### src/rtl/gwct_pkg.sv
// gwct_pkg: framing constants, status codes, parser state encoding and the
// response-byte selector shared by the command parser.
package gwct_pkg;

  localparam logic [7:0] SYNC_REQ  = 8'hA5;
  localparam logic [7:0] SYNC_RSP  = 8'h5A;
  localparam logic [7:0] OP_READ   = 8'h01;
  localparam logic [7:0] OP_WRITE  = 8'h02;

  localparam logic [7:0] ST_OK     = 8'h00;
  localparam logic [7:0] ST_SLVERR = 8'h01;
  localparam logic [7:0] ST_BAD_OP = 8'h02;

  // Response lengths: sync + status, optionally followed by 4 rdata bytes.
  localparam logic [2:0] RSP_LEN_SHORT = 3'd2;
  localparam logic [2:0] RSP_LEN_READ  = 3'd6;

  typedef enum logic [2:0] {
    S_IDLE = 3'd0,
    S_OP   = 3'd1,
    S_ADDR = 3'd2,
    S_DATA = 3'd3,
    S_EXEC = 3'd4,
    S_WAIT = 3'd5,
    S_RESP = 3'd6
  } state_e;

  // Byte at position idx of a response frame.
  function automatic logic [7:0] rsp_byte(input logic [2:0]  idx,
                                          input logic [7:0]  status,
                                          input logic [31:0] rdata);
    logic [7:0] b;
    case (idx)
      3'd0:    b = SYNC_RSP;
      3'd1:    b = status;
      3'd2:    b = rdata[7:0];
      3'd3:    b = rdata[15:8];
      3'd4:    b = rdata[23:16];
      3'd5:    b = rdata[31:24];
      default: b = 8'h00;
    endcase
    return b;
  endfunction

endpackage

### src/rtl/gwct_cmd_parser.sv
// gwct_cmd_parser: turns a UART byte stream into single APB read/write
// commands and streams back a framed response. Partial packets are dropped
// after an inter-byte timeout; bytes arriving while a command is in flight
// or a response is being sent are discarded and flagged on rx_drop.
module gwct_cmd_parser
  import gwct_pkg::*;
#(
  parameter int TIMEOUT_CYCLES = 100000
) (
  input  logic        clk,
  input  logic        rst,
  input  logic [7:0]  rx_data,
  input  logic        rx_valid,
  output logic [7:0]  tx_data,
  output logic        tx_valid,
  input  logic        tx_ready,
  output logic [31:0] cmd_addr,
  output logic [31:0] cmd_wdata,
  output logic        cmd_write,
  output logic        cmd_valid,
  input  logic        cmd_ready,
  input  logic [31:0] cmd_rdata,
  input  logic        cmd_error,
  output logic        busy,
  output logic        rx_drop
);

  localparam int               CNT_W   = $clog2(TIMEOUT_CYCLES) + 1;
  localparam logic [CNT_W-1:0] TO_LAST = CNT_W'(TIMEOUT_CYCLES - 1);
  localparam logic [CNT_W-1:0] TO_ZERO = {CNT_W{1'b0}};
  localparam logic [CNT_W-1:0] TO_ONE  = {{(CNT_W-1){1'b0}}, 1'b1};

  state_e            state_q;
  logic [CNT_W-1:0]  to_cnt_q;
  logic [1:0]        lane_q;
  logic [2:0]        rsp_idx_q;
  logic [2:0]        rsp_len_q;
  logic [7:0]        status_q;
  logic [31:0]       rdata_q;
  logic [7:0]        tx_data_q;
  logic              tx_valid_q;
  logic [31:0]       cmd_addr_q;
  logic [31:0]       cmd_wdata_q;
  logic              cmd_write_q;
  logic              cmd_valid_q;
  logic              busy_q;

  logic              rx_phase;
  logic              drop_phase;

  // Packet-collection states run the inter-byte timeout; command/response
  // states reject incoming bytes.
  assign rx_phase   = (state_q == S_OP) || (state_q == S_ADDR) || (state_q == S_DATA);
  assign drop_phase = (state_q == S_EXEC) || (state_q == S_WAIT) || (state_q == S_RESP);

  assign rx_drop   = rx_valid & drop_phase;
  assign tx_data   = tx_data_q;
  assign tx_valid  = tx_valid_q;
  assign cmd_addr  = cmd_addr_q;
  assign cmd_wdata = cmd_wdata_q;
  assign cmd_write = cmd_write_q;
  assign cmd_valid = cmd_valid_q;
  assign busy      = busy_q;

  // Parser FSM with registered outputs and the inter-byte timeout counter.
  always_ff @(posedge clk) begin
    if (rst) begin
      state_q     <= S_IDLE;
      to_cnt_q    <= TO_ZERO;
      lane_q      <= 2'd0;
      rsp_idx_q   <= 3'd0;
      rsp_len_q   <= 3'd0;
      status_q    <= 8'h00;
      rdata_q     <= 32'h0000_0000;
      tx_data_q   <= 8'h00;
      tx_valid_q  <= 1'b0;
      cmd_addr_q  <= 32'h0000_0000;
      cmd_wdata_q <= 32'h0000_0000;
      cmd_write_q <= 1'b0;
      cmd_valid_q <= 1'b0;
      busy_q      <= 1'b0;
    end else begin
      case (state_q)
        S_IDLE: begin
          if (rx_valid && (rx_data == SYNC_REQ)) begin
            state_q <= S_OP;
            busy_q  <= 1'b1;
          end
        end
        S_OP: begin
          if (rx_valid) begin
            if ((rx_data == OP_READ) || (rx_data == OP_WRITE)) begin
              cmd_write_q <= (rx_data == OP_WRITE);
              lane_q      <= 2'd0;
              state_q     <= S_ADDR;
            end else begin
              // Unknown opcode: answer immediately, never touch the bus.
              status_q   <= ST_BAD_OP;
              rsp_len_q  <= RSP_LEN_SHORT;
              rsp_idx_q  <= 3'd0;
              tx_data_q  <= SYNC_RSP;
              tx_valid_q <= 1'b1;
              state_q    <= S_RESP;
            end
          end
        end
        S_ADDR: begin
          if (rx_valid) begin
            cmd_addr_q[{lane_q, 3'b000} +: 8] <= rx_data;
            lane_q <= lane_q + 2'd1;
            if (lane_q == 2'd3) begin
              if (cmd_write_q) begin
                state_q <= S_DATA;
              end else begin
                cmd_valid_q <= 1'b1;
                state_q     <= S_EXEC;
              end
            end
          end
        end
        S_DATA: begin
          if (rx_valid) begin
            cmd_wdata_q[{lane_q, 3'b000} +: 8] <= rx_data;
            lane_q <= lane_q + 2'd1;
            if (lane_q == 2'd3) begin
              cmd_valid_q <= 1'b1;
              state_q     <= S_EXEC;
            end
          end
        end
        S_EXEC: begin
          cmd_valid_q <= 1'b0;
          state_q     <= S_WAIT;
        end
        S_WAIT: begin
          if (cmd_ready) begin
            rdata_q    <= cmd_rdata;
            status_q   <= cmd_error ? ST_SLVERR : ST_OK;
            rsp_len_q  <= cmd_write_q ? RSP_LEN_SHORT : RSP_LEN_READ;
            rsp_idx_q  <= 3'd0;
            tx_data_q  <= SYNC_RSP;
            tx_valid_q <= 1'b1;
            state_q    <= S_RESP;
          end
        end
        S_RESP: begin
          if (tx_valid_q && tx_ready) begin
            if (rsp_idx_q == (rsp_len_q - 3'd1)) begin
              tx_valid_q <= 1'b0;
              tx_data_q  <= 8'h00;
              rsp_idx_q  <= 3'd0;
              busy_q     <= 1'b0;
              state_q    <= S_IDLE;
            end else begin
              rsp_idx_q <= rsp_idx_q + 3'd1;
              tx_data_q <= rsp_byte(rsp_idx_q + 3'd1, status_q, rdata_q);
            end
          end
        end
        default: begin
          tx_valid_q  <= 1'b0;
          cmd_valid_q <= 1'b0;
          busy_q      <= 1'b0;
          state_q     <= S_IDLE;
        end
      endcase

      // A received byte always restarts the timeout, even on the expiry cycle.
      if (rx_phase) begin
        if (rx_valid) begin
          to_cnt_q <= TO_ZERO;
        end else if (to_cnt_q == TO_LAST) begin
          to_cnt_q <= TO_ZERO;
          lane_q   <= 2'd0;
          busy_q   <= 1'b0;
          state_q  <= S_IDLE;
        end else begin
          to_cnt_q <= to_cnt_q + TO_ONE;
        end
      end else begin
        to_cnt_q <= TO_ZERO;
      end
    end
  end

endmodule

### config.mk
export PLATFORM = asap7
export DESIGN_NAME = gwct_cmd_parser
export DESIGN_NICKNAME = d
export VERILOG_FILES = /design/src/rtl/gwct_pkg.sv /design/src/rtl/gwct_cmd_parser.sv
export SDC_FILE = /design/constraint.sdc
export NUM_CORES = 1
export LEC_CHECK = 0
export BUFFER_PORTS_ARGS = -buffer_cell BUFx2_ASAP7_75t_R
export CORE_AREA = 1 1 16.5 16.7
export CORNER = TC
export CTS_CLUSTER_SIZE = 24
export DETAILED_ROUTE_END_ITERATION = 7
export DIE_AREA = 0 0 17.5 17.7
export GPL_TIMING_DRIVEN = 0
export MAX_ROUTING_LAYER = M5
export PLACE_DENSITY = 0.6
export SYNTH_ARGS = -nofsm -noshare
export SYNTH_HDL_FRONTEND = slang
export SYNTH_SLANG_ARGS = --single-unit
export TNS_END_PERCENT = 5
### constraint.sdc
# times in ps, capacitances in fF
create_clock -name clk -period 434 [get_ports clk]
set_input_delay 21.7 -clock clk [delete_from_list [all_inputs] [get_ports clk]]
set_output_delay 21.7 -clock clk [all_outputs]
set_load 1 [all_outputs]
### asap7_excerpts/config.mk
# Excerpt of asap7/config.mk
# A value set with ?= is a default, which the design's own settings replace.
export DONT_USE_CELLS          = *x1p*_ASAP7* *xp*_ASAP7*
export DONT_USE_CELLS          += SDF* ICG*
export MIN_ROUTING_LAYER       ?= M2
export MIN_CLK_ROUTING_LAYER   ?= M4
export MAX_ROUTING_LAYER       ?= M7
### asap7_excerpts/tech.lef
# Excerpt of asap7/lef/asap7_tech_1x_201209.lef
LAYER M2
  TYPE ROUTING ;
  DIRECTION HORIZONTAL ;
  WIDTH 0.018 ;
  PITCH 0.045 0.036 ;
END M2
LAYER M3
  TYPE ROUTING ;
  DIRECTION VERTICAL ;
  PITCH 0.036 ;
  WIDTH 0.018 ;
END M3
LAYER M4
  TYPE ROUTING ;
  DIRECTION HORIZONTAL ;
  PITCH 0.048 ;
  WIDTH 0.024 ;
END M4
LAYER M5
  TYPE ROUTING ;
  DIRECTION VERTICAL ;
  PITCH 0.048 ;
  WIDTH 0.024 ;
END M5
LAYER M6
  TYPE ROUTING ;
  DIRECTION HORIZONTAL ;
  PITCH 0.064 ;
  WIDTH 0.032 ;
END M6
LAYER M7
  TYPE ROUTING ;
  DIRECTION VERTICAL ;
  PITCH 0.064 ;
  WIDTH 0.032 ;
  TYPE ROUTING ;
  DIRECTION VERTICAL ;
END M7
# Excerpt of asap7/lef/asap7sc7p5t_28_R_1x_220121a.lef
SITE asap7sc7p5t
  CLASS CORE ;
  SIZE 0.054 BY 0.270 ;
END asap7sc7p5t
### asap7_excerpts/setRC.tcl
# Excerpt of asap7/setRC.tcl
# Resistance in kohm and capacitance in fF, per um of wire. Final timing uses extracted values instead.
set_layer_rc -layer M2 -resistance 4.62311E-02 -capacitance 1.84542E-01
set_layer_rc -layer M3 -resistance 3.63251E-02 -capacitance 1.53955E-01
set_layer_rc -layer M4 -resistance 2.03083E-02 -capacitance 1.89434E-01
set_layer_rc -layer M5 -resistance 1.93005E-02 -capacitance 1.71593E-01
set_layer_rc -layer M6 -resistance 1.18619E-02 -capacitance 1.76146E-01
set_layer_rc -layer M7 -resistance 1.25311E-02 -capacitance 1.47030E-01
set_wire_rc -signal -resistance 3.23151E-02 -capacitance 1.73323E-01
set_wire_rc -clock -resistance 5.13971E-02 -capacitance 1.44549E-01
### asap7_excerpts/cells.lib
/* Excerpt of the cell library that the flow read, with its values unchanged. Cells: for some kinds
   of gate, the type with the most total area after synthesis. It also covers part of the worst
   setup path after synthesis. Delay tables are given for some arcs of that path. Further tables are
   examples, with their first few index points only. All files have the units and conditions of the
   first. Other cells, attributes and tables are omitted. */
/* asap7/lib/NLDM/asap7sc7p5t_INVBUF_RVT_TT_nldm_220122.lib.gz */
library (asap7sc7p5t_INVBUF_RVT_TT_nldm_211120) {
  delay_model : table_lookup;
  capacitive_load_unit (1,ff);
  leakage_power_unit : "1pW";
  time_unit : "1ps";
  voltage_unit : "1V";
  nom_temperature : 25;
  nom_voltage : 0.7;
  operating_conditions (PVT_0P7V_25C) {
    process : 1;
    temperature : 25;
    voltage : 0.7;
  }
  lu_table_template (delay_template_7x7_x1) {
    variable_1 : input_net_transition;
    variable_2 : total_output_net_capacitance;
  }
  cell (BUFx2_ASAP7_75t_R) {
    area : 0.0729;
    leakage_power () {
      value : 136.426;
    }
    pin (Y) {
      direction : output;
      function : "A";
      max_capacitance : 92.16;
    }
    pin (A) {
      direction : input;
      capacitance : 0.534279;
      rise_capacitance : 0.534279;
      fall_capacitance : 0.53423;
    }
  }
  cell (BUFx6f_ASAP7_75t_R) {
    area : 0.1458;
    pin (Y) {
      direction : output;
      function : "A";
      max_capacitance : 184.32;
      timing () {
        related_pin : "A";
        timing_sense : positive_unate;
        timing_type : combinational;
        cell_fall (delay_template_7x7_x1) {
          index_1 ("5, 10, 20, 40, 80, 160, 320");
          index_2 ("2.88, 5.76, 11.52, 23.04, 46.08, 92.16, 184.32");
          values ( \
            "15.8558, 18.1043, 21.8641, 28.5753, 41.4033, 66.7055, 117.228", \
            "17.6858, 19.9362, 23.7036, 30.4251, 43.2495, 68.5685, 119.083", \
            "21.2604, 23.4789, 27.2467, 33.9522, 46.7578, 72.028, 122.543", \
            "27.2737, 29.6023, 33.501, 40.2615, 53.0502, 78.4474, 128.971", \
            "35.5785, 38.1133, 42.1747, 49.1103, 61.9839, 87.2891, 137.748", \
            "46.8189, 49.6562, 54.0969, 61.3466, 74.2953, 99.6163, 150.213", \
            "62.2754, 65.5446, 70.569, 78.3292, 91.6669, 116.761, 167" \
          );
        }
      }
    }
    pin (A) {
      direction : input;
      capacitance : 1.20287;
      rise_capacitance : 1.20169;
      fall_capacitance : 1.20287;
    }
  }
  cell (INVx1_ASAP7_75t_R) {
    area : 0.04374;
    leakage_power () {
      value : 51.1588;
    }
    pin (Y) {
      direction : output;
      function : "!A";
      max_capacitance : 46.08;
    }
    pin (A) {
      direction : input;
      capacitance : 0.619928;
      rise_capacitance : 0.619928;
      fall_capacitance : 0.619647;
    }
  }
}
/* asap7/lib/NLDM/asap7sc7p5t_OA_RVT_TT_nldm_211120.lib.gz */
library (asap7sc7p5t_OA_RVT_TT_nldm_211120) {
  power_lut_template (power_template_7x7_x1) {
    variable_1 : input_transition_time;
    variable_2 : total_output_net_capacitance;
  }
  cell (OA211x2_ASAP7_75t_R) {
    area : 0.11664;
    leakage_power () {
      value : 158.446;
    }
    pin (Y) {
      direction : output;
      function : "(A1 * B * C) + (A2 * B * C)";
      max_capacitance : 92.16;
      internal_power () {
        related_pin : "C";
        when : "(!A1 * A2 * B)";
        rise_power (power_template_7x7_x1) {
          index_1 ("5, 10");
          index_2 ("1.44, 2.88, 5.76");
          values ( \
            "0.182451, 0.188444, 0.196101", \
            "0.18054, 0.186668, 0.194851" \
          );
        }
      }
    }
    pin (A1) {
      direction : input;
      capacitance : 0.488092;
      rise_capacitance : 0.483123;
      fall_capacitance : 0.488092;
    }
    pin (A2) {
      direction : input;
      capacitance : 0.516908;
      rise_capacitance : 0.516651;
      fall_capacitance : 0.516908;
    }
    pin (B) {
      direction : input;
      capacitance : 0.393812;
      rise_capacitance : 0.393812;
      fall_capacitance : 0.387549;
    }
    pin (C) {
      direction : input;
      capacitance : 0.404454;
      rise_capacitance : 0.404454;
      fall_capacitance : 0.395856;
    }
  }
}
/* asap7/lib/NLDM/asap7sc7p5t_SEQ_RVT_TT_nldm_220123.lib */
library (asap7sc7p5t_SEQ_RVT_TT_nldm_220123) {
  power_lut_template (passive_power_template_7x1) {
    variable_1 : input_transition_time;
  }
  cell (DFFHQNx1_ASAP7_75t_R) {
    area : 0.2916;
    leakage_power () {
      value : 229.737;
    }
    pin (QN) {
      direction : output;
      function : "IQN";
      max_capacitance : 46.08;
    }
    pin (CLK) {
      direction : input;
      capacitance : 0.474736;
      rise_capacitance : 0.474467;
      fall_capacitance : 0.474736;
      internal_power () {
        when : "(!D * !QN)";
        fall_power (passive_power_template_7x1) {
          index_1 ("5, 10");
          values ( \
            "0.573837, 0.570405" \
          );
        }
      }
    }
    pin (D) {
      direction : input;
      capacitance : 0.558822;
      rise_capacitance : 0.558822;
      fall_capacitance : 0.555706;
    }
    ff (IQN,IQNN) {
      clocked_on : "CLK";
      next_state : "!D";
    }
  }
}
/* asap7/lib/NLDM/asap7sc7p5t_SIMPLE_RVT_TT_nldm_211120.lib.gz */
library (asap7sc7p5t_SIMPLE_RVT_TT_nldm_211120) {
  lu_table_template (delay_template_7x7_x1) {
    variable_1 : input_net_transition;
    variable_2 : total_output_net_capacitance;
  }
  cell (NAND2x1_ASAP7_75t_R) {
    area : 0.08748;
    leakage_power () {
      value : 91.2355;
    }
    pin (Y) {
      direction : output;
      function : "(!A) + (!B)";
      max_capacitance : 46.08;
    }
    pin (A) {
      direction : input;
      capacitance : 0.990183;
      rise_capacitance : 0.990183;
      fall_capacitance : 0.953971;
    }
    pin (B) {
      direction : input;
      capacitance : 0.990331;
      rise_capacitance : 0.988843;
      fall_capacitance : 0.990331;
    }
  }
  cell (OR5x1_ASAP7_75t_R) {
    area : 0.11664;
    pin (Y) {
      direction : output;
      function : "(A) + (B) + (C) + (D) + (E)";
      max_capacitance : 46.08;
      timing () {
        related_pin : "C";
        timing_sense : positive_unate;
        timing_type : combinational;
        cell_fall (delay_template_7x7_x1) {
          index_1 ("5, 10, 20, 40, 80, 160, 320");
          index_2 ("0.72, 1.44, 2.88, 5.76, 11.52, 23.04, 46.08");
          values ( \
            "43.0348, 47.5751, 54.8242, 66.6973, 87.219, 125.387, 200.241", \
            "44.1317, 48.6544, 55.9246, 67.7961, 88.3239, 126.508, 201.35", \
            "46.1618, 50.6988, 57.9767, 69.8347, 90.3825, 128.526, 203.373", \
            "50.0224, 54.5835, 61.8386, 73.7033, 94.2386, 132.428, 207.255", \
            "56.4011, 61.1034, 68.5777, 80.5696, 101.269, 139.418, 214.275", \
            "65.8652, 70.776, 78.4537, 90.8087, 111.851, 150.493, 225.353", \
            "80.3674, 85.7189, 93.9004, 106.673, 128.13, 166.921, 242.318" \
          );
        }
      }
    }
    pin (A) {
      direction : input;
      capacitance : 0.516661;
      rise_capacitance : 0.516661;
      fall_capacitance : 0.515297;
    }
    pin (B) {
      direction : input;
      capacitance : 0.469667;
      rise_capacitance : 0.458156;
      fall_capacitance : 0.469667;
    }
    pin (C) {
      direction : input;
      capacitance : 0.468006;
      rise_capacitance : 0.456165;
      fall_capacitance : 0.468006;
    }
    pin (D) {
      direction : input;
      capacitance : 0.468636;
      rise_capacitance : 0.457041;
      fall_capacitance : 0.468636;
    }
    pin (E) {
      direction : input;
      capacitance : 0.505944;
      rise_capacitance : 0.493509;
      fall_capacitance : 0.505944;
    }
  }
}
---- Yosys cells after proc, flatten, opt, wreduce, memory -nomap -nowiden ----
Index checks and enable logic that the tools add are counted.
Widths: inputs -> output; s select.
cells by class
  $add $sub $neg .......................... 5
  multipliers ............................. 0
  divide/modulo/power cells ............... 0
  $lt $le $gt $ge ......................... 0
  equality and inequality tests ........... 27
  shift-type cells ........................ 2
  muxes and demuxes ....................... 66
  bitwise gates (word level) .............. 4
  reduce and logical (&&, ||, !) cells .... 24
operators with widths
  kind                    count
  $mux 3                  23
  $bwmux 32               2
  $mux 8                  8
  $pmux 8 s6              1
  $shift 8x7->32 const A  1
  $shiftx 8x7->32         1
  $pmux 8 s3              1
  $pmux 3 s7              1
  $add 18x1->18 const B   1
  $eq 18x17->1 const B    1
  $mux 1                  17
  $pmux 8 s2              1
  $eq 3x3->1 const B      5
  $eq 3x2->1 const B      4
  $mux 2                  6
  $ne 2x2->1 const B      6
  $reduce_and 6->1        2
  $reduce_or 4->1         3
  $pmux 3 s3              1
  $eq 8x1->1 const B      1
  $eq 8x2->1 const B      1
  $eq 8x8->1 const B      1
  $ne 2x1->1 const B      4
  $neg 5->7               1
  23 further kinds        35
word-level totals
  register bits ........................... 145
  bits in latches ......................... 0
  bits in writable memories ............... 0
  ROM bits ................................ 0
  bits of input ports ..................... 46
  output and inout bits ................... 77
  word-level logic and storage cells ...... 142
  memories ................................ 0

---- Longest topological paths before layout ----
  word-level depth ........................ 8
  depth in mapped cells ................... 8
  gate-level depth less buffers ........... 5

---- Worst setup path before layout ----
No wires, ideal clock.
  kind .................................... register to register
  start point ............................. register to_cnt_q[0]
  end point ............................... register to_cnt_q[17]
  library setup time ...................... 15.0 ps
  data arrival time ....................... 299.5 ps
  slack ................................... 119.6 ps
  stages on the path, launching flop included .. 7
  buffers on the path ..................... 1
  clock period less this slack ............ 314.4 ps
  cell sequence ........................... DFFHQNx1 -> OR5x1 -> OR5x1 -> BUFx6f -> OR4x1 -> XOR2x2 -> AND2x4
on the way
  word-level cells in the longest chain between the ends .. 2
  elaborated cells between the ends (all ways) .. 3
  classes of those cells .................. add/sub (1); eq/ne (1); reduce/logical (1)
RTL lines
  what                                                                   line                    text
  start: declaration                                                     gwct_cmd_parser.sv:34   logic [CNT_W-1:0] to_cnt_q;
  start signal: assignment                                               gwct_cmd_parser.sv:178  to_cnt_q <= to_cnt_q + TO_ONE;
  parallel branches: the longest is 2 deep, another holds $add 18x1->18  --
Several ways; the timed one is not identified.
A chain may end at the register's enable or synchronous reset.

---- Worst setup path in the final report ----
Same ends and word-level chain as after synthesis.

---- The excerpt's cells in the synthesized netlist ----
cells by type
  cell              count  area (µm²)
  DFFHQNx1          138    40.241
  OA211x2           108    12.597
  NAND2x1           120    10.498
  INVx1             97     4.243
  BUFx2             52     3.791
  OR5x1             3      0.350
  BUFx6f            1      0.146
  other types (27)  214    22.220
  all cells         733    94.085

---- Slew, load and delay along the worst setup path after synthesis ----
No wires, ideal clock.
start of the path
  kind .................................... register to register
  clock arrival at the launching flip-flop .. 0.0 ps
arcs
  cell      arc      transitions  input slew (ps)  fanout  output load (fF)  arc delay (ps)  arrival at the output (ps)
  DFFHQNx1  CLK->QN  rise->fall   0.0              5       3.55              60.1            60.1
  OR5x1     C->Y     fall->fall   39.2             6       3.78              65.4            125.5
  OR5x1     E->Y     fall->fall   37.3             1       1.20              54.3            179.7
  BUFx6f    A->Y     fall->fall   19.9             10      6.44              23.9            203.6
  OR4x1     C->Y     fall->fall   12.1             2       1.51              41.8            245.4
  XOR2x2    B->Y     fall->rise   19.8             1       0.99              36.5            281.9
  AND2x4    B->Y     rise->rise   10.8             1       0.56              17.6            299.5
end of the path
  data arrival time ....................... 299.5 ps
  required time ........................... 419.0 ps
  slack ................................... 119.6 ps

==> run_results.csv <==
group,metric,value,unit
outcome,status,"complete, no violations",
global_route,m4_usage,2.61,%
cells_and_area,register_area,40.2,sq um
placed_design,dpl_cell_area,106,sq um
hold_path,hp-class,"input pin to flip-flop",
worst_setup_path,worstPathMaxFanout,10,
synthesis,synth-async-reset-ratio,0,%
pwr,leakage,0.124,uW
route,vias_per_cell,6.68,
route,drc,0,
worst_setup_path,r2r_start,"to_cnt_q[0]$_SDFF_PP0_",
cells_and_area,design_area,120,sq um
synthesis,synth_area,94.1,sq um
floorplanning,start_util,39.6,%
synthesis,syn_inst,733,
global_route,use_m2,19.8,%
route,via_count,7378,
timing,setup_viol,0,
cells_and_area,syn_to_final_growth,27.3,%
timing,hold_viol_final,0,
floorplanning,die_h,17.7,um
synthesis,avgSynthCellArea,0.128,sq um
route,ant_nets,0,
cts,htree_levels,4,
floorplanning,coreArea,238,sq um
global_route,track_usage,11.1,%
floorplanning,rows,57,
placed_design,finalWeightedCongestion,0.593,
cells_and_area,drive_gt1_share,49.2,%
floorplanning,die_area,310,sq um
cells_and_area,multi_input_area,45.0,sq um
worst_setup_path,path_cells,"OR5x1, OR5x1, BUFx6f, OR4x1, XOR2x2, AND2x4",
timing,tightest_slew,73.1,ps
cells_and_area,diodes,0,
global_route,grt_util_m3,17.1,%
synthesis,yosysWarnings,1,
pwr,peakVddDrop,3270,uV
worst_setup_path,crit_start,"to_cnt_q[0]$_SDFF_PP0_",
placed_design,place_inst,961,
timing,rsz0062_at_grt,"no",
synthesis,synthFlopType,"DFFHQNx1",
floorplanning,ios,123,
cells_and_area,nFillCells,1289,
timing,finalSetupTns,0,ps
timing,fmax,3030,MHz
global_route,overflow,0,
cts,clock_latency,87,ps
cts,clk_pin_slew,16,ps
pwr,power-per-cell-area,6850,nW/um^2
hold_path,worstHoldStart,"cmd_rdata[11]",
worst_setup_path,path_delay_family,"simple AND/OR/NAND/NOR gates",
placed_design,place.detailed.hpwl,1520,um
global_route,grt_pass1_wl,3410,um
run,drv_cap,0,
worst_setup_path,cp-end-kind,"flip-flop",
placed_design,portBuffers,114,
cells_and_area,final_common_cell,"BUFx2",
synthesis,ys_ff_latch,138,
pwr,power,821,uW
route,wirelength,2200,um
cts,cts_buffers,17,
cells_and_area,stdcell_count,1104,
synthesis,synth.net_count,779,
timing,holdWs,3.17,ps
worst_setup_path,required,506,ps
worst_setup_path,setup.worst_path.class,"flip-flop to flip-flop",
synthesis,yosysUniqueCellTypes,34,
timing,relSlewSlack,77.2,%
worst_setup_path,critPathMostFrequentCell,"OR5x1",
route,wl_per_cell,2.00,um
global_route,grt.busiest_layer,"M2",
timing,fin_skew,7.37,ps
route,first_iter_violations,145,
global_route,grt_pass1_vias,6937,
cts,cts_tree,"done",
cells_and_area,final_cell_mix,"279 x BUFx2, 138 x DFFHQNx1, 120 x NAND2x1",
cts,cts-root-buf,"BUFx4",
cts,cts_buffer_depth,2,
cts,ctsResizeCount,0,
global_route,grt_start_max_net_pins,17,
route,drt_pass1_iterations,4,
worst_setup_path,arrival,403,ps
cts,cts.sink_count,138,
cts,cts_setup_buffers,0,
worst_setup_path,start_kind,"flip-flop",
worst_setup_path,slowest_stage,"OR5x1",
timing,drv_slew,0,
floorplanning,fp.dieW,17.5,um
worst_setup_path,slowest_delay,69,ps
timing,fin_crit,330,ps
synthesis,seq_area_frac_synth,42.8,%
timing,timing.final.crit_share,76.1,%
cells_and_area,nets,1025,
worst_setup_path,cp_num_buf_inv,1,
worst min-delay path: stages:
cell and delay [ps]:
BUFx2 15, BUFx2 17, BUFx2 17, OA211x2 30
what timing repair did:
action / in CTS / in global routing
endpoints found under the setup margin: 0 / 0
endpoints found under the hold margin: 97 / 17
hold buffers: 101 / 12
kinds of logic (layout without fill, tap and decap cells):
group           Yosys count  after routing  synth area share, %
buf+inv                 158            415                 9.44
flops                   138            138                 42.8
xor+xnor                  8              8                 1.36
compound gates          170            170                 21.5
simple gates            259            259                 24.9
where the power goes:
part           internal, uW  switching (uW)
combinational          19.1            16.9
clock                   242             165
sequential              377          0.0820
total                   639             182
synth_stat cells (all sizes together) (7+ instances only):
| master | number | area, sq um |
|---|---|---|
| AND2 | 22 | 1.98 |
| AND3 | 26 | 2.29 |
| AND4 | 11 | 1.12 |
| AO21 | 20 | 1.75 |
| BUF | 61 | 4.64 |
| DFFHQN | 138 | 40.2 |
| INV | 97 | 4.24 |
| NAND2 | 120 | 10.5 |
| NOR2 | 9 | 0.787 |
| OA21 | 9 | 0.919 |
| OA211 | 108 | 12.6 |
| OAI21 | 7 | 0.816 |
| OR2 | 16 | 1.40 |
| OR3 | 29 | 2.54 |
| OR4 | 19 | 1.94 |
area by class of cell:
cell class / count / area share [%]
clock inverter: 10 / 0.949
clock buffer: 20 / 3.91
tap: 114 / 2.78
timing repair buffer: 227 / 13.8
buffer: 61 / 3.87
inverter: 97 / 3.54
multi-input combinational: 437 / 37.5
sequential: 138 / 33.6
routing by layer:
layer  routed length [um]  vias up
M1                      -     2989
M2                    921     3935
M3                   1070      355
M4                    146       99
M5                     68        0
M6                      0        0
M7                      0        -
path summary, 6_finish.rpt:
path                              endpoint  slack, ps  cells after the start
setup / recovery   to_cnt_q[17]$_SDFF_PP0_        104                      6
hold / removal    rdata_q[11]$_SDFFE_PP0P_          3                      4
setup reg to reg   to_cnt_q[17]$_SDFF_PP0_        104                      6
hold reg to reg    tx_data[6]$_SDFFE_PP0P_         60                      1
flip-flops by register name, indices dropped and copies added (netlist names):
register and cells:
cmd_wdata 32, tx_valid 1, cmd_addr 32, rsp_len_q 2, to_cnt_q 18, cmd_write 1
tx_data 8, rdata_q 32, rsp_idx_q 3, status_q 2, lane_q 2, state_q 3
cmd_valid 1, busy 1
per-stage QoR:
step           worst slack [ps]  utilization, %
2_1_floorplan               120               -
3_3_place_gp                108            44.5
3_5_place_dp                109            44.5
4_1_cts                     105            50.0
5_1_grt                    97.5            50.4
6_report                    104            50.4
No activity file was read; power rests on OpenSTA's default activity.
